File: config.mk
export PLATFORM = asap7
export DESIGN_NAME = alu_scheduler
export DESIGN_NICKNAME = d
export VERILOG_FILES = /design/src/rtl/alu_scheduler.sv
export SDC_FILE = /design/constraint.sdc
export NUM_CORES = 1
export LEC_CHECK = 0
export BUFFER_PORTS_ARGS = -buffer_cell BUFx4_ASAP7_75t_R
export CELL_PAD_IN_SITES_DETAIL_PLACEMENT = 0
export CELL_PAD_IN_SITES_GLOBAL_PLACEMENT = 1
export CORE_MARGIN = 1
export CORE_UTILIZATION = 35
export CORNER = TC
export CTS_CLUSTER_DIAMETER = 5
export DETAILED_ROUTE_END_ITERATION = 8
export PLACE_DENSITY = 0.8
export SYNTH_ARGS = -nofsm -noshare
export SYNTH_HDL_FRONTEND = slang
export SYNTH_SLANG_ARGS = --single-unit
File: constraint.sdc
# times in ps, capacitances in fF
create_clock -name clk -period 470 [get_ports clk]
set_input_delay 0 -clock clk [delete_from_list [all_inputs] [get_ports clk]]
set_output_delay 0 -clock clk [all_outputs]
set_load 3 [all_outputs]
File: src/rtl/alu_scheduler.sv
// alu_scheduler
//   Round-robin arbiter/sequencer in front of the 4-bit gray-input ALU core.
//   Two requesters hand over binary operands on valid/ready. The winner's
//   operands are gray-coded and held on the core for SETTLE_CYCLES cycles.
//   The core outputs are then captured into a tagged response that is held
//   until the consumer accepts it.
// Ports
//   clk, rst               clock, synchronous active-high reset
//   req{0,1}_valid/ready   request handshake per client
//   req{0,1}_a/_b/_op      binary operands and op
//   alu_g1/_g2/_op         gray operands and op driven to the core
//   alu_r/_zero/_ovf       core result and flags
//   rsp_valid/ready        response handshake
//   rsp_id/_r/_zero/_ovf   response tag, result and flags
//   busy                   FSM not in IDLE
//   ovf_count              saturating count of overflowing completions
module alu_scheduler #(
  parameter int SETTLE_CYCLES = 4
) (
  input  logic       clk,
  input  logic       rst,
  input  logic       req0_valid,
  output logic       req0_ready,
  input  logic [3:0] req0_a,
  input  logic [3:0] req0_b,
  input  logic [1:0] req0_op,
  input  logic       req1_valid,
  output logic       req1_ready,
  input  logic [3:0] req1_a,
  input  logic [3:0] req1_b,
  input  logic [1:0] req1_op,
  output logic [3:0] alu_g1,
  output logic [3:0] alu_g2,
  output logic [1:0] alu_op,
  input  logic [3:0] alu_r,
  input  logic       alu_zero,
  input  logic       alu_ovf,
  output logic       rsp_valid,
  input  logic       rsp_ready,
  output logic       rsp_id,
  output logic [3:0] rsp_r,
  output logic       rsp_zero,
  output logic       rsp_ovf,
  output logic       busy,
  output logic [7:0] ovf_count
);

  typedef enum logic [1:0] {IDLE, SETTLE, RESP} state_t;

  typedef struct packed {
    logic [3:0] a;
    logic [3:0] b;
    logic [1:0] op;
  } req_t;

  state_t     state, state_nxt;
  logic       last_grant;
  logic       grant;
  logic       id_q;
  logic [3:0] cnt;
  logic       hs;
  logic       cap;
  req_t       sel;

  function automatic logic [3:0] gray(input logic [3:0] v);
    return v ^ (v >> 1);
  endfunction

  // Tie goes to the client not served last; a lone requester always wins.
  always_comb begin
    grant = 1'b0;
    if (req0_valid && req1_valid) grant = ~last_grant;
    else if (req1_valid)          grant = 1'b1;
  end

  assign req0_ready = (state == IDLE) && req0_valid && !grant;
  assign req1_ready = (state == IDLE) && req1_valid &&  grant;
  assign hs         = req0_ready || req1_ready;
  assign cap        = (state == SETTLE) && (cnt == 4'd0);
  assign sel        = grant ? req_t'{req1_a, req1_b, req1_op}
                            : req_t'{req0_a, req0_b, req0_op};
  assign busy       = (state != IDLE);

  always_comb begin
    state_nxt = state;
    case (state)
      IDLE:    if (hs)                     state_nxt = SETTLE;
      SETTLE:  if (cnt == 4'd0)            state_nxt = RESP;
      RESP:    if (rsp_valid && rsp_ready) state_nxt = IDLE;
      default:                             state_nxt = IDLE;
    endcase
  end

  always_ff @(posedge clk) begin
    if (rst) begin
      state      <= IDLE;
      last_grant <= 1'b1;
      id_q       <= 1'b0;
      cnt        <= 4'd0;
      alu_g1     <= 4'd0;
      alu_g2     <= 4'd0;
      alu_op     <= 2'd0;
      rsp_valid  <= 1'b0;
      rsp_id     <= 1'b0;
      rsp_r      <= 4'd0;
      rsp_zero   <= 1'b0;
      rsp_ovf    <= 1'b0;
      ovf_count  <= 8'd0;
    end else begin
      state <= state_nxt;
      // Core inputs move only here, so the core never sees glitches
      // between operations.
      if (hs) begin
        alu_g1     <= gray(sel.a);
        alu_g2     <= gray(sel.b);
        alu_op     <= sel.op;
        id_q       <= grant;
        last_grant <= grant;
        cnt        <= 4'(SETTLE_CYCLES - 1);
      end else if (state == SETTLE && cnt != 4'd0) begin
        cnt <= cnt - 4'd1;
      end
      if (cap) begin
        rsp_valid <= 1'b1;
        rsp_id    <= id_q;
        rsp_r     <= alu_r;
        rsp_zero  <= alu_zero;
        rsp_ovf   <= alu_ovf;
        if (alu_ovf && ovf_count != 8'hFF) ovf_count <= ovf_count + 8'd1;
      end else if (state == RESP && rsp_valid && rsp_ready) begin
        rsp_valid <= 1'b0;
      end
    end
  end

endmodule

======== Word level (Yosys, flattened, before mapping) ========
Index checks and enable logic that the tools add are counted.
storage, ports and cells
  flip-flop bits (word level) ............. 34
  input port bits ......................... 31
  output and inout port bits .............. 29
  logic and storage cells ................. 58
operators by class
  $add $sub $neg .......................... 2
  eq/ne operators ......................... 6
  mux-type cells .......................... 11
  bitwise operators ....................... 3
  reductions and logical operators ........ 22
operators by type and width
  kind                 count
  $logic_and 1x1->1    11
  $mux 10              1
  $mux 2               5
  $add 8x1->8 const B  1
  $ne 8x8->1 const B   1
  $xor 4x3->4          2
  $pmux 2 s3           1
  $reduce_bool 2->1    3
  $logic_not 4->1      1
  $mux 1               4
  $ne 2x2->1 const B   2
  $reduce_bool 4->1    1
  $sub 4x1->4 const B  1
  $reduce_and 3->1     1
  $eq 2x1->1 const B   1
  $eq 2x2->1 const B   1
  $logic_not 2->1      1
  $ne 2x1->1 const B   1
  $reduce_and 2->1     1
  $reduce_or 2->1      1
  $logic_not 1->1      1
  $logic_or 1x1->1     1
  $not 1->1            1

======== Logic depth before layout (Yosys ltp) ========
Gate-level depths: netlist of run 1.
  depth in word-level cells ............... 7
  gate-level depth with buffers ........... 6
  depth with buffers taken out ............ 4

======== Worst setup path before layout of run 1 ========
OpenSTA, ideal clock, no wires.
  path type ............................... flip-flop to flip-flop
  start point ............................. reg state[1]
  end point ............................... reg ovf_count[1]
  library setup time ...................... 17.0 ps
  arrival time ............................ 221.5 ps
  required time ........................... 453.0 ps
  slack ................................... 231.5 ps
  cell stages (with the launch flop) ...... 5
  buffers on the path ..................... 0
  period minus slack after synthesis ...... 238.5 ps
  path through ............................ DFFHQNx1 -> AND5x2 -> AND3x4 -> AND5x1 -> AO21x2
on the way
  word-level cells in the longest chain between the ends .. 3
RTL lines
  item                               line  text
  start, declared                    56    state_t state, state_nxt;
  start signal, assigned             110   state <= state_nxt;
  $eq 2x1->1                         79    assign cap = (state == SETTLE) && (cnt == 4'd0);
  $logic_and 1x1->1                  79
  $reduce_and 2->1 (no source line)  --
  end signal, assigned               129   if (alu_ovf && ovf_count != 8'hFF) ovf_count <= ovf_count + 8'd1;
  end, declared                      45    output logic [7:0] ovf_count
No other way between the ends.
A chain may end at the register's enable or synchronous reset.

======== Final worst setup path of run 1 ========
  start point ............................. reg last_grant
  end point ............................... out req1_ready
on the way
  word-level cells in the longest chain between the ends .. 3
RTL lines
  item                    line  text
  start, declared         57    logic last_grant;
  start signal, assigned  118   last_grant <= grant;
  $not 1->1               72    if (req0_valid && req1_valid) grant = ~last_grant;
  $mux 1                  72
  $logic_and 1x1->1       77    assign req1_ready = (state == IDLE) && req1_valid && grant;
  end, declared           28    output logic req1_ready,
No other way between the ends.

==> impl_metrics.toml, run 1 <==
[place]
hpwl_um = 415
place_ws_ps = 214
io_buffers = 59
dpl-instance-area_um2 = 34.2
gp_congestion = 0.520

[worst_hold_path]
hold_path_depth = 3
min_path_type = "in -> reg"
min-delay-start = "req0_op[0]"
holdPathEnd = "alu_op[0]"

[power_and_ir_drop]
power.share.combinational_pct = 40.5
ir_drop_mv = 1.72
seq_power_share_pct = 42.9
clockPowerShare_pct = 16.6
totalPowerFinal_w = 0.000268
intPower_w = 0.000179
leakagePower_nw = 32.6
swShare_pct = 33.0
power.density_mw_per_mm2 = 7460
p_switching_w = 0.0000885

[synth]
synth_seq_cells = 34
async_flop_share_pct = 0
synthTopCellsByCount = "INVx1 (37), DFFHQNx1 (34), OA211x2 (23), AO21x1 (21), OA21x2 (14)"
synth_top_area_share_pct = 36.4
synth_cell_types = 30
ys_seq_area_share_pct = 36.4
syn_nets = 248
syn_inst = 217
synth-main-ff-cell = "DFFHQNx1"
synth.most_common_cell = "INVx1"
yosys.area.top_type = "DFFHQNx1"
syn_area_per_cell_um2 = 0.126
netlist_area_um2 = 27.3
ys_warn_count = 1
synth.area.top_cells = "DFFHQNx1 (36%), OA211x2 (9.8%), XOR2x2 (7.1%)"

[critical_path]
r2r_end = "rsp_valid"
end_kind = "output port"
reg2reg_depth = 4
reg2reg_slack_ps = 214
critPathRequiredTime_ps = 470
crit_fanout = 12
path_class = "reg -> out"
timing.rr.start = "state[1]"
cp-start-kind = "flip-flop"
worstPathArrival_ps = 272

[cts]
clock_path_buffers = 2
cts.sinks = 34
cts_buffers = 5
clock_latency_ps = 53
h-tree-depth = 2
cts_root_buf = "BUFx2"
ctsResizeCount = 0
tritoncts = "built"
clk_pin_slew_worst_paths_ps = 32

[global_routing]
grt_max_degree = 26
grt_overflow_total = 0
grt_pass1_vias = 2103
track_usage_pct = 6.15
grt_first_pass_wirelength_um = 928

[layout]
synthToLayoutAreaGrowth_pct = 31.7
drive_above_1_share_pct = 50.0
final_nets = 318
final_area_um2 = 35.9
antennaDiodeCount = 0

[sta]
hold_viol_final = 0
holdWs_ps = 3.13
slew_viol_final = 0
worstMarginPinSlew_ps = 158
postLayoutSetupSlackWorst_ps = 198
clock_skew_ps = 5.03
period_needed_ps = 272
fmax_mhz = 3680
fin_setup_tns_ps = 0
setup_viol = 0
max_slew_margin_pct = 50.6
fin_crit_sh_pct = 57.8
rsz0062_at_grt = "no"

[floorplan]
die_x_um = 10.8
die_area_um2 = 117
num_io_pins = 60
rows = 32
floorplan.initialDensity_pct = 36.1
die_y_um = 10.8
fp.coreArea_um2 = 75.6

[outcome]
status = "finished clean"

[detailed_routing]
drt_iter0_markers = 67
routed_via_density = 6.07
dr_total_vias = 2135
dr.pass1.iters = 2
drc = 0
ant_nets = 0
wl_per_cell_um = 1.55
wl_um = 545

[flow_run]
cap_violations = 0
power groups by stage:
| stage | Combinational, W | Sequential, W | Clock [W] |
|---|---|---|---|
| 3_3_place_gp | 0.000107 | 0.000119 | 0 |
| 3_5_place_dp | 0.000107 | 0.000119 | 0 |
| 5_1_grt | 0.000114 | 0.000116 | 0.0000476 |
| 2_1_floorplan | 0.0000810 | 0.000116 | 0 |
| 6_report | 0.000108 | 0.000115 | 0.0000446 |
| 4_1_cts | 0.000109 | 0.000115 | 0.0000452 |
cells in the final DEF, fill, tap and decap left out, types with 2 or more instances in the layout:
cell	netlist	layout
BUFx4	0	59
INVx1	37	37
DFFHQNx1	34	34
OA211x2	23	23
BUFx2	9	22
AO21x1	21	21
OA21x2	14	14
NOR2x1	12	12
XOR2x2	12	12
OR3x1	9	9
NAND2x1	6	6
AND3x1	4	4
OR4x1	4	4
AND5x1	4	4
AND2x2	3	3
OAI21x1	3	3
AOI21x1	3	3
AND4x1	3	3
AO21x2	3	3
AOI211x1	2	2
registers in the layout, summed over array words and instances, names as in the netlist:
register,count
rsp_r,4
alu_g1,4
id_q,1
rsp_valid,1
alu_op,2
rsp_zero,1
rsp_id,1
alu_g2,4
ovf_count,8
last_grant,1
rsp_ovf,1
state,2
cnt,4
metrics by stage:
stage,instances,utilization [%]
3_3_place_gp,329,45.3
2_1_floorplan,217,-
5_1_grt,352,47.5
6_report,352,47.5
4_1_cts,351,47.4
3_5_place_dp,329,45.3
area by class of cell:
class,instances,area [um2]
fillers,439,39.7
clock inverters,1,0.0729
well taps,64,1.87
flip-flops and latches,34,9.91
repair buffers,74,7.12
multi-input cells,134,14.8
inverters,38,1.68
clock buffers,7,0.510
critical path: stages (launching register included):
cell and delay [ps]:
DFFHQNx1 89, OAI21x1 63, NOR2x1 30, BUFx4 37
cell families after synthesis:
| group | after synthesis | share of synthesized area (%) |
|---|---|---|
| DFF | 34 | 36.4 |
| xor gates and xnor gates | 13 | 7.65 |
| AOI/OAI and AO/OA | 70 | 27.6 |
| and+or+nand+nor | 51 | 18.8 |
| buffers and inverters | 49 | 9.52 |
per-layer routing:
metal	GRT usage [%]	vias up	wire [um]
M3	11.0	111	240
M7	0	-	0
M6	0	0	0
M4	2.76	34	57
M5	2.61	0	30
M2	13.9	1104	216
M1	-	886	-
repair_timing:
item,4_1_cts,5_1_grt
hold buffers,14,1
setup endpoints to repair,0,0
hold endpoints to repair,18,1
setup buffers,0,0
worst max-delay path by stage:
stage                from            to  slack (ps)  cells past startpoint
2_1_floorplan    state[1]  ovf_count[1]         232                      4
3_3_place_gp     state[0]        cnt[1]         218                      4
3_5_place_dp     state[1]     rsp_valid         214                      4
4_1_cts        last_grant    req1_ready         198                      3
5_1_grt        last_grant    req1_ready         183                      3
6_report       last_grant    req1_ready         198                      3
Power figures use the tool's default switching activity.
==> run 2: changes to the inputs <==
--- a/config.mk
+++ b/config.mk
@@ -5,6 +5,7 @@
 export SDC_FILE = /design/constraint.sdc
 export NUM_CORES = 1
 export LEC_CHECK = 0
+export ABC_AREA = 1
 export BUFFER_PORTS_ARGS = -buffer_cell BUFx4_ASAP7_75t_R
 export CELL_PAD_IN_SITES_DETAIL_PLACEMENT = 0
 export CELL_PAD_IN_SITES_GLOBAL_PLACEMENT = 1
@@ -13,7 +14,7 @@
 export CORNER = TC
 export CTS_CLUSTER_DIAMETER = 5
 export DETAILED_ROUTE_END_ITERATION = 8
-export PLACE_DENSITY = 0.8
+export PLACE_DENSITY = 0.82
 export SYNTH_ARGS = -nofsm -noshare
 export SYNTH_HDL_FRONTEND = slang
 export SYNTH_SLANG_ARGS = --single-unit
==> constraint.sdc (replaced) <==
# times in ps, capacitances in fF
create_clock -name clk -period 236 [get_ports clk]
set_input_delay 0 -clock clk [delete_from_list [all_inputs] [get_ports clk]]
set_output_delay 0 -clock clk [all_outputs]
set_load 3 [all_outputs]
==> run 2 against run 1 <==
Register-to-register slack got worse by 200 ps. Cell count rose by 14%. Sequential power rose by 83%. Clock skew fell by 1.0 ps. First-iteration DRC count fell by 58%. Critical endpoint is now req0_ready. Non-clock buffer count rose by 27. Critical path depth rose by 1.
==> impl_metrics.toml, run 2 <==
[outcome]
status = "finished clean"

[floorplan]
die_x_um = 11.1
num_io_pins = 60
die_y_um = 11.1
floorplan.initialDensity_pct = 36.0
fp.coreArea_um2 = 80.4
die_area_um2 = 123
rows = 33

[critical_path]
crit_fanout = 4
cpMaxStageDelayCell = "DFFHQNx1"
crit_path_cell_trace = "AND2x2, NAND2x1, NOR2x1, BUFx4"
path_buf_inv = 1
r2r_end = "alu_g1[1]"
timing.rr.start = "last_grant"
reg2reg_slack_ps = 14
worstPathArrival_ps = 224
slowest_delay_ps = 65
cp_num_cells = 4
critPathRequiredTime_ps = 236
reg2reg_depth = 8
end_kind = "output port"
setup.worst_path.end = "req0_ready"
crit_start = "state[1]"
path_class = "reg -> out"
cp-start-kind = "flip-flop"
critical-path-top-delay-family = "simple AND/OR/NAND/NOR gates"

[synth]
synth-main-ff-cell = "DFFHQNx1"
synth_xor_area_share_pct = 2.77
netlist_area_um2 = 28.9
synthSimpleGateAreaFrac_pct = 23.3
synth_cell_types = 25
synth_top_area_share_pct = 34.3
synth_compound_area_share_pct = 28.7
synth.most_common_cell = "INVx1"
synth_comb_area_leader = "compound AO/OA/AOI/OAI gates"
ys_seq_area_share_pct = 34.3
syn_inst = 237
ys_warn_count = 1
synthTopCellsByCount = "INVx1 (45), DFFHQNx1 (34), NAND2x1 (34), AOI21x1 (26), OAI21x1 (20)"
synth.area.top_cells = "DFFHQNx1 (34%), AOI21x1 (10%), NAND2x1 (10%)"
yosys.area_share.adder_pct = 0
syn_nets = 268
async_flop_share_pct = 0
syn_area_per_cell_um2 = 0.122
yosys.area.top_type = "DFFHQNx1"
synth_seq_cells = 34

[power_and_ir_drop]
seq_power_share_pct = 42.1
p_switching_w = 0.000172
intPower_w = 0.000327
leakagePower_nw = 35.5
ir_drop_mv = 3.13
power.density_mw_per_mm2 = 12500
swShare_pct = 34.5
power.share.combinational_pct = 41.2
clockPowerShare_pct = 16.7

[layout]
fillers = 441
final_nets = 368
synthToLayoutAreaGrowth_pct = 37.8
drive_above_1_share_pct = 45.1
layout.cells.non_filler = 403
largest_reg_flops = 8
top_register = "ovf_count"
antennaDiodeCount = 0
layout_commonest_cell = "BUFx4"
layout_common_cells = "BUFx4 (59), INVx1 (45), BUFx2 (36)"

[global_routing]
grt_overflow_total = 0
grt_pass1_vias = 2128
grt_first_pass_wirelength_um = 913
grt_max_degree = 15
track_usage_pct = 5.69

[detailed_routing]
routed_via_density = 5.19
wl_m3_um = 244
dr.pass1.iters = 3
dr_total_vias = 2093
wl_per_cell_um = 1.32
wl_m4_um = 69
drt_iter0_markers = 28
wl_um = 533
ant_nets = 0
drc = 0
wl_m2_um = 200

[flow_run]
cap_violations = 0

[sta]
slew_viol_final = 0
period_needed_ps = 224
hold_viol_final = 0
clock_skew_ps = 4.00
worstMarginPinSlew_ps = 74.1
rsz0062_at_grt = "no"
fin_setup_tns_ps = 0
postLayoutSetupSlackWorst_ps = 11.5
fmax_mhz = 4450
setup_viol = 0
fin_crit_sh_pct = 95.1
max_slew_margin_pct = 76.8

[cts]
ctsResizeCount = 0
h-tree-depth = 2
tritoncts = "built"
clock_latency_ps = 51
clock_path_buffers = 2
hold_buffers = 25
cts.sinks = 34
clk_pin_slew_worst_paths_ps = 30
cts_root_buf = "BUFx2"
postCtsSetupBuffers = 0
cts_buffers = 5

[worst_hold_path]
min_path_type = "in -> reg"

[place]
place_ws_ps = 13.3
hpwl_um = 429
place_inst = 367
gp_congestion = 0.523
io_buffers = 59
## run 2: changes by cell type in the layout (fill, tap and decap cells not counted), moves of 5 or more
cell	delta
NAND2x1	+28
OA211x2	-23
AND2x2	+5
OAI21x1	+17
BUFx3	+9
OR3x1	-9
INVx1	+8
XOR2x2	-8
AO21x1	-16
AOI21x1	+23
BUFx2	+14
## run 2: per-layer routing
| metal | vias to the layer above | share of wire (%) | GRT usage [%] |
|---|---|---|---|
| M1 | 937 | - | - |
| M2 | 1033 | 38 | 11.2 |
| M3 | 96 | 46 | 10.8 |
| M4 | 27 | 13 | 4.30 |
| M5 | 0 | 3.4 | 1.67 |
| M6 | 0 | 0 | 0 |
| M7 | - | 0 | 0 |
## run 2: logic make-up (layout without fill, tap and decap cells)
group	after synthesis	after routing
xor+xnor	5	5
flops	34	34
buf+inv	56	156
simple gates	70	70
compound gates	72	72
## run 2: worst reg2reg max path: cells and delay by family (launching register included)
| kind | cells | stage delay (ps) |
|---|---|---|
| buf+inv | 3 | 59 |
| simple gates | 3 | 47 |
| flops | 1 | 64 |
| compound gates | 2 | 41 |
## run 2: final cells by class
class	count	area, um2	share of cell area [%]
well taps	66	1.92	4.83
flip-flops and latches	34	9.91	24.9
multi-input cells	147	15.8	39.8
repair buffers	101	9.51	23.9
inverters	48	2.14	5.38
clock buffers	7	0.510	1.28
## run 2: worst min path at each step
stage | from | endpoint | slack [ps] | depth (start not counted)
after CTS | req0_b[0] | alu_g2[0] | 0.5 | 6
after global routing | req1_b[3] | alu_g2[2] | 0.7 | 5
final | req0_b[0] | alu_g2[0] | 1 | 6
after floorplan | req1_op[0] | alu_op[0] | 11 | 2
after global placement | req1_op[0] | alu_op[0] | 36 | 3
after detailed placement | req1_op[1] | alu_op[1] | 38 | 3
## run 2: power groups by stage
stage	registers [W]	clock network (W)	logic [W]
2_1_floorplan	0.000218	0	0.000141
3_3_place_gp	0.000218	0	0.000198
3_5_place_dp	0.000218	0	0.000199
4_1_cts	0.000210	0.0000846	0.000207
5_1_grt	0.000211	0.0000895	0.000216
6_report	0.000210	0.0000836	0.000206
## run 2: per-stage QoR
step	area [um2]	total power (W)	utilization, %	hold slack, ps
after CTS	39.6	0.000502	49.2	0.529
after global placement	37.2	0.000416	46.3	36.4
final	39.8	0.000500	49.6	1.35
after floorplan	28.9	0.000358	-	11.1
after detailed placement	37.2	0.000417	46.3	37.5
after global routing	39.8	0.000517	49.6	0.660
